[src/rtl/limn2600_pkg.sv]
// Shared types for the Limn2600 memory adapter: access size encoding,
// adapter FSM states and the alignment rule used at request accept.
package limn2600_pkg;

  typedef enum logic [1:0] {
    SIZE_BYTE = 2'b00,
    SIZE_HALF = 2'b01,
    SIZE_WORD = 2'b10,
    SIZE_ILL  = 2'b11
  } size_e;

  typedef enum logic [2:0] {
    IDLE,
    RD,
    RMW_RD,
    RMW_WR,
    WR,
    RESP
  } state_e;

  // A request is rejected without touching memory when its address is not
  // naturally aligned for its size, or when the size code is the illegal one.
  function automatic logic isMisaligned(input size_e size, input logic [1:0] lane);
    logic bad;
    case (size)
      SIZE_BYTE: bad = 1'b0;
      SIZE_HALF: bad = lane[0];
      SIZE_WORD: bad = (lane != 2'b00);
      default:   bad = 1'b1;
    endcase
    return bad;
  endfunction

endpackage

[src/rtl/limn2600_lane_merge.sv]
// Little-endian lane handling: pulls the addressed byte/half out of a memory
// word (zero-extended) and merges store data into the addressed lanes.
module limn2600_lane_merge
  import limn2600_pkg::*;
(
  input  logic [31:0] word,
  input  logic [31:0] wdata,
  input  logic [1:0]  addr,
  input  size_e       size,
  output logic [31:0] extracted,
  output logic [31:0] merged
);

  // Lanes not covered by the access keep the original memory contents.
  always_comb begin
    extracted = '0;
    merged    = word;
    case (size)
      SIZE_BYTE: begin
        extracted[7:0]                = word[{addr, 3'b000} +: 8];
        merged[{addr, 3'b000} +: 8]   = wdata[7:0];
      end
      SIZE_HALF: begin
        extracted[15:0]                  = word[{addr[1], 4'b0000} +: 16];
        merged[{addr[1], 4'b0000} +: 16] = wdata[15:0];
      end
      SIZE_WORD: begin
        extracted = word;
        merged    = wdata;
      end
      default: begin
        extracted = '0;
        merged    = word;
      end
    endcase
  end

endmodule

[src/rtl/limn2600_mem_adapter.sv]
// CPU-to-SRAM adapter: turns byte/half/word loads and stores into word
// accesses, using read-modify-write for sub-word stores, with a per-access
// ready timeout. All outputs are registered.
module limn2600_mem_adapter
  import limn2600_pkg::*;
#(
  parameter int TIMEOUT_CYCLES = 16
) (
  input  logic        clk,
  input  logic        rst,
  input  logic        req_valid,
  output logic        req_ready,
  input  logic        req_we,
  input  logic [1:0]  req_size,
  input  logic [31:0] req_addr,
  input  logic [31:0] req_wdata,
  output logic        rsp_valid,
  output logic [31:0] rsp_rdata,
  output logic        rsp_err,
  output logic        mem_cs,
  output logic        mem_we,
  output logic [31:0] mem_addr,
  output logic [31:0] mem_wdata,
  input  logic        mem_rdy,
  input  logic [31:0] mem_rdata
);

  localparam int TimerW = $clog2(TIMEOUT_CYCLES + 1);
  localparam logic [TimerW-1:0] TimerLast = TimerW'(TIMEOUT_CYCLES - 1);

  state_e            r_state, w_nextState;
  logic              r_reqReady, w_reqReady;
  logic              r_memCs, w_memCs;
  logic              r_memWe, w_memWe;
  logic [31:0]       r_memAddr, w_memAddr;
  logic [31:0]       r_memWdata, w_memWdata;
  logic              r_rspValid, w_rspValid;
  logic [31:0]       r_rspRdata, w_rspRdata;
  logic              r_rspErr, w_rspErr;
  logic [TimerW-1:0] r_timer, w_timer;
  size_e             r_size, w_size;
  logic [1:0]        r_lane, w_lane;
  logic [31:0]       r_wdata, w_wdata;
  logic [31:0]       r_word, w_word;
  logic              r_err, w_err;
  logic              r_issued, w_issued;
  logic [31:0]       w_extracted;
  logic [31:0]       w_merged;

  limn2600_lane_merge u_laneMerge (
    .word      (mem_rdata),
    .wdata     (r_wdata),
    .addr      (r_lane),
    .size      (r_size),
    .extracted (w_extracted),
    .merged    (w_merged)
  );

  // Next-state and next-output logic; everything holds unless a state says otherwise.
  always_comb begin
    w_nextState = r_state;
    w_memCs     = 1'b0;
    w_memWe     = r_memWe;
    w_memAddr   = r_memAddr;
    w_memWdata  = r_memWdata;
    w_rspValid  = 1'b0;
    w_rspRdata  = '0;
    w_rspErr    = 1'b0;
    w_timer     = r_timer;
    w_size      = r_size;
    w_lane      = r_lane;
    w_wdata     = r_wdata;
    w_word      = r_word;
    w_err       = r_err;
    w_issued    = r_issued;
    case (r_state)
      IDLE: begin
        if (req_valid && r_reqReady) begin
          w_size    = size_e'(req_size);
          w_lane    = req_addr[1:0];
          w_wdata   = req_wdata;
          w_memAddr = {req_addr[31:2], 2'b00};
          w_timer   = '0;
          w_err     = 1'b0;
          w_word    = '0;
          w_issued  = 1'b0;
          if (isMisaligned(size_e'(req_size), req_addr[1:0])) begin
            w_nextState = RESP;
            w_err       = 1'b1;
          end else if (!req_we) begin
            w_nextState = RD;
            w_memCs     = 1'b1;
            w_memWe     = 1'b0;
          end else if (size_e'(req_size) == SIZE_WORD) begin
            w_nextState = WR;
            w_memCs     = 1'b1;
            w_memWe     = 1'b1;
            w_memWdata  = req_wdata;
          end else begin
            w_nextState = RMW_RD;
            w_memCs     = 1'b1;
            w_memWe     = 1'b0;
          end
        end
      end
      RD, RMW_RD, WR: begin
        if (mem_rdy) begin
          if (r_state == RD) begin
            w_word      = w_extracted;
            w_nextState = RESP;
          end else if (r_state == RMW_RD) begin
            w_word      = w_merged;
            w_issued    = 1'b0;
            w_nextState = RMW_WR;
          end else begin
            w_word      = '0;
            w_nextState = RESP;
          end
        end else if (r_timer == TimerLast) begin
          w_err       = 1'b1;
          w_word      = '0;
          w_nextState = RESP;
        end else begin
          w_timer = r_timer + TimerW'(1);
        end
      end
      RMW_WR: begin
        if (!r_issued) begin
          w_memCs    = 1'b1;
          w_memWe    = 1'b1;
          w_memWdata = r_word;
          w_timer    = '0;
          w_issued   = 1'b1;
        end else if (mem_rdy) begin
          w_word      = '0;
          w_nextState = RESP;
        end else if (r_timer == TimerLast) begin
          w_err       = 1'b1;
          w_word      = '0;
          w_nextState = RESP;
        end else begin
          w_timer = r_timer + TimerW'(1);
        end
      end
      RESP: begin
        w_rspValid  = 1'b1;
        w_rspRdata  = r_word;
        w_rspErr    = r_err;
        w_err       = 1'b0;
        w_nextState = IDLE;
      end
      default: begin
        w_nextState = IDLE;
      end
    endcase
    w_reqReady = (w_nextState == IDLE);
  end

  // State and registered-output update; reset abandons any request in flight.
  always_ff @(posedge clk or negedge rst) begin
    if (!rst) begin
      r_state    <= IDLE;
      r_reqReady <= 1'b0;
      r_memCs    <= 1'b0;
      r_memWe    <= 1'b0;
      r_memAddr  <= '0;
      r_memWdata <= '0;
      r_rspValid <= 1'b0;
      r_rspRdata <= '0;
      r_rspErr   <= 1'b0;
      r_timer    <= '0;
      r_size     <= SIZE_BYTE;
      r_lane     <= '0;
      r_wdata    <= '0;
      r_word     <= '0;
      r_err      <= 1'b0;
      r_issued   <= 1'b0;
    end else begin
      r_state    <= w_nextState;
      r_reqReady <= w_reqReady;
      r_memCs    <= w_memCs;
      r_memWe    <= w_memWe;
      r_memAddr  <= w_memAddr;
      r_memWdata <= w_memWdata;
      r_rspValid <= w_rspValid;
      r_rspRdata <= w_rspRdata;
      r_rspErr   <= w_rspErr;
      r_timer    <= w_timer;
      r_size     <= w_size;
      r_lane     <= w_lane;
      r_wdata    <= w_wdata;
      r_word     <= w_word;
      r_err      <= w_err;
      r_issued   <= w_issued;
    end
  end

  assign req_ready = r_reqReady;
  assign mem_cs    = r_memCs;
  assign mem_we    = r_memWe;
  assign mem_addr  = r_memAddr;
  assign mem_wdata = r_memWdata;
  assign rsp_valid = r_rspValid;
  assign rsp_rdata = r_rspRdata;
  assign rsp_err   = r_rspErr;

endmodule

[config.mk]
export PLATFORM = ihp-sg13g2
export DESIGN_NAME = limn2600_mem_adapter
export DESIGN_NICKNAME = d
export VERILOG_FILES = /design/src/rtl/limn2600_pkg.sv /design/src/rtl/limn2600_lane_merge.sv /design/src/rtl/limn2600_mem_adapter.sv
export SDC_FILE = /design/constraint.sdc
export NUM_CORES = 1
export LEC_CHECK = 0
export ABC_CLOCK_PERIOD_IN_PS = 1200
export BUFFER_PORTS_ARGS = -buffer_cell sg13g2_buf_2
export CORE_MARGIN = 18
export CORE_UTILIZATION = 36
export CTS_BUF_LIST = sg13g2_buf_2 sg13g2_buf_4 sg13g2_buf_8
export DETAILED_ROUTE_END_ITERATION = 10
export SETUP_SLACK_MARGIN = 0.3
export SLEW_MARGIN = 25
export SYNTH_ARGS = -nofsm -noshare
export SYNTH_HDL_FRONTEND = slang
export SYNTH_SLANG_ARGS = --single-unit
[constraint.sdc]
create_clock -name clk -period 1.2 [get_ports clk]
set_input_delay 0.06 -clock clk [delete_from_list [all_inputs] [get_ports clk]]
set_output_delay 0.06 -clock clk [all_outputs]
set_load 0.01 [all_outputs]
Yosys cells after proc, flatten, opt, wreduce, memory -nomap -nowiden --
Index checks and enable logic that the tools add are counted.
Storage, ports and cells: input port bits 103, flip-flop bits (word level) 177, output and inout bits 101, word-level logic and storage cells 124
Cells by class: shift operators 6, reductions and logical operators 17, mux-type cells 63, add/sub/neg operators 3, equal/unequal tests 19
Operators with widths (number):
- 32-bit 2-to-1 mux | 13
- 32-bit one-hot mux with 3 select lines | 2
- 32-bit bitwise mux | 2
- 32-bit one-hot mux with 2 select lines | 1
- 16-bit by 7-bit variable shift with 32-bit output (first input constant) | 1
- 8-bit by 7-bit variable shift with 32-bit output (first input constant) | 1
- 16-bit by 7-bit indexed part select with 32-bit output | 1
- 32-bit by 6-bit indexed part select with 16-bit output | 1
- 32-bit by 6-bit indexed part select with 8-bit output | 1
- 8-bit by 7-bit indexed part select with 32-bit output | 1
- 3-bit 2-to-1 mux | 10
- 8-bit one-hot mux with 3 select lines | 1
- 1-bit 2-to-1 mux | 21
- 5-bit 2-to-1 mux | 4
- 2-bit != test (second input constant) | 9
- 16-bit 2-to-1 mux | 1
- 8-bit one-hot mux with 2 select lines | 1
- 5-bit one-hot mux with 3 select lines | 1
- 5-bit negation with 7-bit output | 2
- 3-bit one-hot mux with 3 select lines | 1
- 3-bit by 2-bit == test with 1-bit output (second input constant) | 2
- 3-bit == test (second input constant) | 2
- 3-bit logical NOT | 2
- 1-bit one-hot mux with 3 select lines | 2
- other kinds (18) | 25

Logic depth before layout (Yosys ltp) --
Gate-level depths: netlist (run 1).
word-level depth 8, mapped depth 9, gate-level depth less buffers 5

Cells and area by module --
From an unflattened synthesis (run 1), not the netlist that was laid out.
Second synthesis, totals: cell total of the unflattened synthesis 888, area, all modules 16068.9 µm²
By module, submodules not included:
- limn2600_mem_adapter | times used 1, cells each 656, seq. area each 8671.0 µm², area each 13775.3 µm²
- limn2600_lane_merge | times used 1, cells each 232, seq. area each 0.0 µm², area each 2293.5 µm²

Least setup slack after synthesis (run 1) --
OpenSTA, ideal clock, no wires.
path kind flip-flop to flip-flop, start reg r_state[2], end reg r_size[0], cell stages (with the launch flop) 9, data required time 1.078 ns, path slack 0.073 ns, path buffers 5, library setup time 0.122 ns, clock period less this slack 1.127 ns, arrival 1.005 ns, cell sequence dfrbpq_1 > buf_4 > or3_1 > buf_4 > nor2_1 > buf_2 > buf_8 > buf_2 > mux2_1
Between the ends: longest elaborated chain between the ends 2
Ends and longest elaborated chain:
- start, declared | RTL line limn2600_mem_adapter.sv:31 | state_e r_state, w_nextState;
- start signal, assigned | RTL line limn2600_mem_adapter.sv:179 | r_state <= w_nextState;
- 3-bit logical NOT | RTL line limn2600_mem_adapter.sv:76 | case (r_state)
- 2-bit AND reduction (no line)
- end signal, assigned | RTL line limn2600_mem_adapter.sv:189 | r_size <= w_size;
- end, declared | RTL line limn2600_mem_adapter.sv:41 | size_e r_size, w_size;
No other way between the ends. A chain may end at the register's enable or synchronous reset.

Worst setup path after layout (run 1) --
start reg r_state[2], end reg r_word[6]
Between the ends: longest elaborated chain between the ends 5, elaborated cells on any way between the ends 14, those cells by class eq/ne (6); mux (4); reduce/logical (4)
Ends and longest elaborated chain:
- 3-bit by 2-bit == test with 1-bit output | RTL line limn2600_mem_adapter.sv:76, limn2600_mem_adapter.sv:111
- 32-bit 2-to-1 mux | RTL line limn2600_mem_adapter.sv:111 | end else if (r_state == RMW_RD) begin
- 32-bit 2-to-1 mux | RTL line limn2600_mem_adapter.sv:108 | if (r_state == RD) begin
- 32-bit 2-to-1 mux | RTL line limn2600_mem_adapter.sv:107 | if (mem_rdy) begin
- 32-bit one-hot mux with 3 select lines | RTL line limn2600_mem_adapter.sv:76
- end signal, assigned | RTL line limn2600_mem_adapter.sv:192 | r_word <= w_word;
- end, declared | RTL line limn2600_mem_adapter.sv:44 | logic [31:0] r_word, w_word;
Several ways; a longest one is shown, not always the timed one.

==> impl_metrics.ini, run 1 <==
[run_status]
outcome = finished, violations left
failed_checks = max-fanout violations, negative setup slack

[setup_path]
cp.required_ps = 1390
worstSetupEndpointType = register
cp.arrival_ps = 1440
r2r-start = r_state[2]$_DFF_PN0_
startpoint = r_state[2]$_DFF_PN0_
startpoint_type = register
critPathKind = register to register
critical_path.max_fanout = 8

[power]
p_clk_share_pct = 19.2
ir_drop_mv = 37.09
p_sw_uw = 6600
p_int_uw = 18670
power.density_nw_per_um2 = 1155
comb_power_share_pct = 33.7
finalPower_uw = 25270
p_sw_share_pct = 26.12
p_leak_uw = 1.547
pwr-share-seq_pct = 47.1

[placement]
dp_hpwl_um = 31690
globalplace.congestion = 0.5312
io_buffers = 201
dpl.cell_count = 1122

[sta]
period_share_pct = 104.4
drv_fanout = 1
hold_viol_final = 0
min_period_ps = 1253
relSlewSlack_pct = 90.95
fin_ws_ps = -53.35
slew_viol_final = 0
final-setup-viol-count = 41
grt_setup_unrepaired = yes
skew_ps = 8.637
fmax_mhz = 797.9
worstMarginPinSlew_ps = 226.8

[synth]
synthCells = 825
seq_area_frac_synth_pct = 54.21
synth-warning-count = 1
ys_types = 33
yosys-top-cells-area = dfrbpq_1 (54%), mux2_1 (15%), o21ai_1 (5.7%)
synth_area_leader_cell = dfrbpq_1
syn_area_per_cell_um2 = 19.39
yosys.area.top_type_share_pct = 54.21
synth-seq-cells = 177
synth.cell_area_um2 = 16000
synthFlopType = dfrbpq_1

[route]
dr_wl_metal4_um = 1750
metal2_length_um = 22220
vias = 7782
finalWirelength_um = 41340
drtPass1Iterations = 5
wl_metal3_um = 17370
drc = 0
ant_nets = 0
drtIter0Drc = 478
vias_per_cell = 6.056
wl_per_cell_um = 32.17

[final_layout]
drive_gt1_share_pct = 29.73
diodes = 0
finalNonFillerCells = 1285
syn_to_final_growth_pct = 36.74
fin_nets = 1375
post-route-util_pct = 50.05

[worst_hold_path]
hp-start = mem_rdata[24]
hold_path.class = input pin to register

[global_routing]
grt_pass1_wl_um = 61140
grt_max_degree = 17
antenna_found_initial = 0
grt_pass1_vias = 8161
use_metal4_pct = 0.07880
grt_overflow = 0
grt-busiest-layer = Metal2
grt_use_total_pct = 8.861
metal2_usage_pct = 22.84
grt.metal3_usage_pct = 13.56

[die]
core_region_area_um2 = 43710
die_w_um = 246.8
io_pins = 204
die-area_um2 = 60910
rows = 55
taps = 0
die_h_um = 246.8
start_util_pct = 36.60

[run]
max_cap_viol_count = 0

[clock_tree]
clk_path_buf_depth = 3
cts_root_buf = buf_8
clock_sinks = 177
clk_pin_slew_ps = 30
htree_num_levels = 5
numCtsBuffers = 49
worstSkewPairLatency_ps = 310
cts_tree = built
## layout by cell type, fill, tap and decap left out, drive strengths merged
cell type	n
buf	443
dfrbpq	177
mux2	133
o21ai	100
dlygate4sd3	73
a22oi	52
nand2	46
nand2b	44
inv	41
and2	36
a21oi	27
nor2	22
nand3	18
nor2b	16
nor3	15
or2	12
a221oi	6
mux4	6
a21o	5
and3	5
nand3b	2
tielo	2
or3	1
nor4	1
or4	1
nand4	1
## kinds of logic after synthesis
kind of cell,after synthesis,share of synthesized area [%]
flip-flops,177,54.21
multiplexers,139,16.52
other,1,0.04537
buffers and inverters,98,5.490
AND/OR/NAND/NOR,220,12.04
AO/OA/AOI/OAI,190,11.71
## layout make-up
| type | instances | area (µm²) |
|---|---|---|
| Sequential cell | 177 | 8682 |
| Tie cell | 2 | 14.52 |
| Clock inverter | 15 | 81.65 |
| Inverter | 26 | 141.5 |
| Timing Repair Buffer | 467 | 5251 |
| Fill cell | 2430 | 21830 |
| Clock buffer | 49 | 1156 |
| Multi-Input combinational cell | 549 | 6548 |
## critical path: stages (launching register included)
cell and delay (ps):
dfrbpq_1 210, or3_1 180, and3_1 110, a221oi_1 210
buf_4 210, buf_8 90, nand2b_1 60, nand3_1 70
## power groups by stage
stage | Clock (µW) | Combinational, µW | Sequential (µW)
4_1_cts | 4900 | 8280 | 11900
5_1_grt | 5170 | 9170 | 12100
3_3_place_gp | 0 | 7550 | 11900
6_report | 4850 | 8520 | 11900
2_1_floorplan | 0 | 4940 | 11800
3_5_place_dp | 0 | 7650 | 11900
## layer usage
metal	part of all wire (%)	up-vias
Metal5	0	-
Metal4	4.2	0
Metal3	42	271
Metal2	54	3556
Metal1	-	3955
## synth_stat cells (14+ instances only)
cell type / count
nor2_1: 21
a22oi_1: 52
dfrbpq_1: 177
a21oi_1: 26
mux2_1: 133
buf_2: 34
nor2b_1: 16
o21ai_1: 100
nand3_1: 18
nand2b_1: 44
and2_1: 36
buf_1: 25
nand2_1: 45
nor3_1: 14
inv_1: 26
## path summary, 6_finish.rpt
path / to / slack (ps) / depth (start not counted)
max: r_word[6]$_DFFE_PN0P_ / -50 / 7
min: r_word[24]$_DFFE_PN0P_ / 30 / 3
max reg2reg: r_word[6]$_DFFE_PN0P_ / -50 / 7
min reg2reg: rsp_rdata[8]$_DFF_PN0_ / 290 / 1
max in group asynchronous: r_wdata[11]$_DFFE_PN0P_ / 730 / 4
min in group asynchronous: r_wdata[16]$_DFFE_PN0P_ / 50 / 1
## timing repair
action,CTS,global route
gates cloned,0,0
hold endpoints to repair,73,0
setup buffers,20,6
setup endpoints to repair,169,174
hold buffers,73,0
gates resized for setup,40,36
pin swaps,15,13
## sequential cells by signal, summed over array words and instances, names as in the netlist, 2 cells and up
register	count
rsp_rdata	32
r_lane	2
mem_addr	30
r_size	2
r_word	32
mem_wdata	32
r_state	3
r_timer	5
r_wdata	32
## through the flow
stage	instance area, µm²	hold slack [ps]	TNS, ps	worst slack [ps]
finish	21870	32.58	-883.6	-53.35
global placement	18860	236.8	0	5.877
CTS	21660	12.77	-2.608	-2.608
global route	21870	18.45	-5230	-136.6
floorplan	16270	155.5	0	97.79
detailed placement	18860	237.5	-97.26	-16.71
No activity file was read; power rests on OpenSTA's default activity.
==> run 2, diff against run 1 <==
- ABC_CLOCK_PERIOD_IN_PS: 1200 -> 1060
- CELL_PAD_IN_SITES_DETAIL_PLACEMENT: default -> 1
- CELL_PAD_IN_SITES_GLOBAL_PLACEMENT: default -> 1
- PLACE_DENSITY_LB_ADDON: default -> 0.1
- clock period: 1.2 -> 1.06 ns (I/O delays scaled with it)
==> impl_metrics.ini, run 2 (synthesis gave the netlist of run 1 again) <==
[run_status]
outcome = finished, violations left
failed_checks = max-fanout violations, negative setup slack

[worst_hold_path]
whs_path_depth = 3
hp-start = mem_rdata[28]
min_to = r_word[28]$_DFFE_PN0P_
hold_path.class = input pin to register

[sta]
relSlewSlack_pct = 90.36
skew_ps = 6.167
fmax_mhz = 846.0
drv_fanout = 1
grt_setup_unrepaired = yes
slew_viol_final = 0
final.setup.tns_ps = -10120
fin_ws_ps = -122.1
min_period_ps = 1182
final-setup-viol-count = 132
period_share_pct = 111.5
hold_viol_final = 0
worstMarginPinSlew_ps = 241.6

[setup_path]
critPathKind = register to register
worstSetupEndpointType = register
r2r_slack_ps = -120
cp.required_ps = 1240
r2r_cells = 8
cp.arrival_ps = 1370
worstReg2RegEnd = mem_wdata[23]$_DFFE_PN0P_
critical_path.max_fanout = 8
r2r-start = r_state[1]$_DFF_PN0_
startpoint_type = register

[clock_tree]
clock_sinks = 177
worstSkewPairLatency_ps = 310
cts_root_buf = buf_8
htree_num_levels = 5
numCtsBuffers = 49
cts_tree = built
clk_pin_slew_ps = 30
clk_path_buf_depth = 3

[placement]
dpl.cell_count = 1152
io_buffers = 201
pre_cts_ws_ps = -182.7
dp_hpwl_um = 33910
post_dp_cell_area_um2 = 19370
globalplace.congestion = 0.5224

[global_routing]
antenna_found_initial = 0
grt_overflow = 0
grt_pass1_vias = 8824
grt_use_total_pct = 9.431
grt_pass1_wl_um = 65580
grt_max_degree = 17

[final_layout]
fin_area_um2 = 22790
fill_cells = 2786
layout_common_cells = buf_2 (240), dfrbpq_1 (169), mux2_1 (133), buf_1 (120), o21ai_1 (100)
finalNonFillerCells = 1323
fin_nets = 1413
syn_to_final_growth_pct = 42.49
drive_gt1_share_pct = 30.76
final_common_cell = buf_2
diodes = 0

[power]
ir_drop_mv = 31.28
p_leak_uw = 1.396
power.density_nw_per_um2 = 1306

[route]
drtIter0Drc = 308
drtPass1Iterations = 4
drc = 0
finalWirelength_um = 44140
vias = 7880
ant_nets = 0
vias_per_cell = 5.956
wl_per_cell_um = 33.36

[die]
rows = 55
taps = 0
io_pins = 204
die-area_um2 = 60910
die_w_um = 246.8
start_util_pct = 36.60
die_h_um = 246.8
core_region_area_um2 = 43710

[run]
max_cap_viol_count = 0
==> run 2: changes by cell type in the layout (fill, tap and decap cells not counted), moves of 7 or more <==
cell     change
buf_8        +8
buf_16      +14
buf_1       +26
buf_4        -7
nand2_1      -9
nand2_2      +9
==> run 2: area by class of cell <==
class                   instances  area, µm²  share of cell area, %
multi-input cells             549       6588                  28.90
clock inverters                15      81.65                 0.3582
clock buffers                  49       1156                  5.070
repair buffers                505       6127                  26.88
flip-flops and latches        177       8686                  38.10
tie cells                       2      14.52                0.06368
inverters                      26      141.5                 0.6209
==> run 2: worst max-delay path by stage <==
stage,start,end,slack [ps],depth (start not counted)
6_report,r_state[1]$_DFF_PN0_,mem_wdata[23]$_DFFE_PN0P_,-120,8
4_1_cts,r_state[1]$_DFF_PN0_,r_word[12]$_DFFE_PN0P_,-120,9
2_1_floorplan,r_state[2]$_DFF_PN0_,r_word[27]$_DFFE_PN0P_,-40,9
3_5_place_dp,r_state[2]$_DFF_PN0_,r_word[22]$_DFFE_PN0P_,-180,7
3_3_place_gp,r_size[0]$_DFFE_PN0P_,r_word[0]$_DFFE_PN0P_,-140,7
5_1_grt,r_state[1]$_DFF_PN0_,r_word[9]$_DFFE_PN0P_,-210,9
==> run 2: worst max-delay path, stage by stage, from the launching register on <==
cell and delay (ps):
dfrbpq_2 210, buf_2 100, nor3_2 100, buf_2 110, o21ai_1 100, nand2_2 80
buf_8 110, buf_16 90, mux2_1 150
==> run 2: power by group <==
group          switching [µW]  internal [µW]  total, µW
sequential               1140          12400      13600
clock                    2030           3430       5460
combinational            4640           6120      10800
total                    7810          22000      29800
==> run 2: through the flow <==
stage	hold WS, ps	total power, µW	utilization, %
final	36.77	29770	52.15
after global routing	11.87	31210	52.15
after CTS	7.845	29390	50.92
after detailed placement	231.0	23150	44.31
after global placement	232.8	23070	44.31
after floorplan	148.5	19020	-
==> run 2: what timing repair did <==
item,4_1_cts,5_1_grt
pin swaps,16,13
setup buffers,21,14
setup endpoints to repair,177,178
gates resized for setup,54,48
hold endpoints to repair,72,0
hold buffers,72,0
==> run 2: layer usage <==
metal	part of all wire (%)	wire length, µm	vias to the layer above	GRT usage (%)
Metal5	0.0068	3	-	0
Metal4	1.1	483	2	0.07164
Metal3	46	20280	82	15.91
Metal2	53	23370	3767	22.41
Metal1	-	-	4029	-
==> run 3, diff against run 2 <==
- ABC_CLOCK_PERIOD_IN_PS: 1060 -> 1000
- CORE_MARGIN: 18 -> 35
- clock period: 1.06 -> 1 ns (I/O delays scaled with it)
==> impl_metrics.ini, run 3 (synthesis gave the netlist of run 1 again) <==
[sta]
fin_ws_ps = -210.9
slew_viol_final = 0
fmax_mhz = 825.8
final-setup-viol-count = 164
relSlewSlack_pct = 91.04
min_period_ps = 1211
skew_ps = 15.41
worstMarginPinSlew_ps = 224.7
drv_fanout = 1
hold_viol_final = 0
period_share_pct = 121.1
grt_setup_unrepaired = yes

[global_routing]
grt_max_degree = 17
grt_use_total_pct = 7.747
grt_pass1_wl_um = 69060
antenna_found_initial = 0
grt_pass1_vias = 8743
grt_overflow = 0

[setup_path]
critPathKind = register to register
cp.required_ps = 1180
r2r_cells = 9
worstSetupEndpointType = register
worstReg2RegEnd = r_word[26]$_DFFE_PN0P_
cp.arrival_ps = 1390
r2r-start = r_state[1]$_DFF_PN0_
startpoint_type = register
startpoint = r_state[1]$_DFF_PN0_
r2r_slack_ps = -210
critical_path.max_fanout = 8

[route]
drc = 0
vias_per_cell = 5.894
ant_nets = 0
finalWirelength_um = 48440
drtIter0Drc = 342
wl_per_cell_um = 35.75
drtPass1Iterations = 4
vias = 7986

[final_layout]
syn_to_final_growth_pct = 47.56
fin_nets = 1445
diodes = 0
fin_area_um2 = 23610
layout_common_cells = buf_2 (237), dfrbpq_1 (140), mux2_1 (133), buf_1 (124), buf_8 (114)
drive_gt1_share_pct = 34.54
final_common_cell = buf_2

[die]
rows = 55
taps = 0
die_w_um = 280.8
die_h_um = 280.8
io_pins = 204
start_util_pct = 36.52
core_region_area_um2 = 43810
die-area_um2 = 78850

[power]
ir_drop_mv = 42.46
finalPower_uw = 32710
p_int_uw = 24080
p_clk_share_pct = 18.0
pwr-share-seq_pct = 44.2
power.density_nw_per_um2 = 1386
p_sw_share_pct = 26.37
comb_power_share_pct = 37.7
p_sw_uw = 8626
p_leak_uw = 1.365

[placement]
io_buffers = 201
dp_hpwl_um = 37060
post_dp_cell_area_um2 = 19640
globalplace.congestion = 0.5298

[clock_tree]
clock_sinks = 177
cts_tree = built
htree_num_levels = 5
numCtsBuffers = 49
cts_root_buf = buf_8
clk_path_buf_depth = 3
clk_pin_slew_ps = 30
worstSkewPairLatency_ps = 320

[run_status]
failed_checks = max-fanout violations, negative setup slack
outcome = finished, violations left

[worst_hold_path]
hold_path.class = input pin to async pin

[run]
max_cap_viol_count = 0
-- run 3: per-layer routing --
metal	global-route usage (%)	wire length (µm)	up-vias
Metal2	18.80	26370	3794
Metal3	12.68	21220	97
Metal1	-	-	4093
Metal4	0.1117	842	2
Metal5	0	4	-
-- run 3: what timing repair did --
item	in CTS	in global routing
pin swaps	12	26
gates cloned	0	0
resized for setup	64	107
hold buffers	72	1
setup buffers	22	32
setup endpoints to repair	178	217
endpoints found under the hold margin	73	1
-- run 3: how the worst max path moves through the flow --
stage	to	slack, ps	cells after the start
finish	r_word[26]$_DFFE_PN0P_	-210	9
global route	r_word[16]$_DFFE_PN0P_	-260	9
CTS	r_word[27]$_DFFE_PN0P_	-170	8
detailed placement	r_word[14]$_DFFE_PN0P_	-290	6
global placement	r_word[12]$_DFFE_PN0P_	-260	6
floorplan	r_word[27]$_DFFE_PN0P_	-100	9
-- run 3: per-stage QoR --
step	util [%]	hold slack, ps	setup slack [ps]	TNS, ps	std cells
2_1_floorplan	-	145.5	-102.2	-7890	826
3_3_place_gp	44.83	232.4	-259.3	-21060	1164
3_5_place_dp	44.83	239.4	-290.0	-22600	1164
4_1_cts	51.65	2.722	-170.8	-12620	1322
5_1_grt	53.88	4.294	-264.4	-30770	1355
6_report	53.88	26.82	-210.9	-21510	1355
-- run 3: area by class of cell --
type,instances,area [µm²]
sequential,177,8738
inverter,26,141.5
tie,2,14.52
timing repair buffer,537,6851
clock buffer,49,1156
clock inverter,15,81.65
fill,2747,20200
multi-input combinational,549,6623
-- run 3: worst max-delay path: stages, from the launching register on --
cell      delay [ps]
dfrbpq_2         200
o21ai_1          130
buf_1            100
and3_1           130
a221oi_1          70
buf_2            130
buf_8            100
buf_8             80
nand2b_1          90
o21ai_1           40
-- run 3: power groups by stage --
stage               Clock, µW  Sequential [µW]  Combinational, µW
finish                   5900            14500              12300
global route             6290            14700              13300
CTS                      5970            14300              11200
detailed placement          0            14400              10200
global placement            0            14400              10100
floorplan                   0            14200               5980
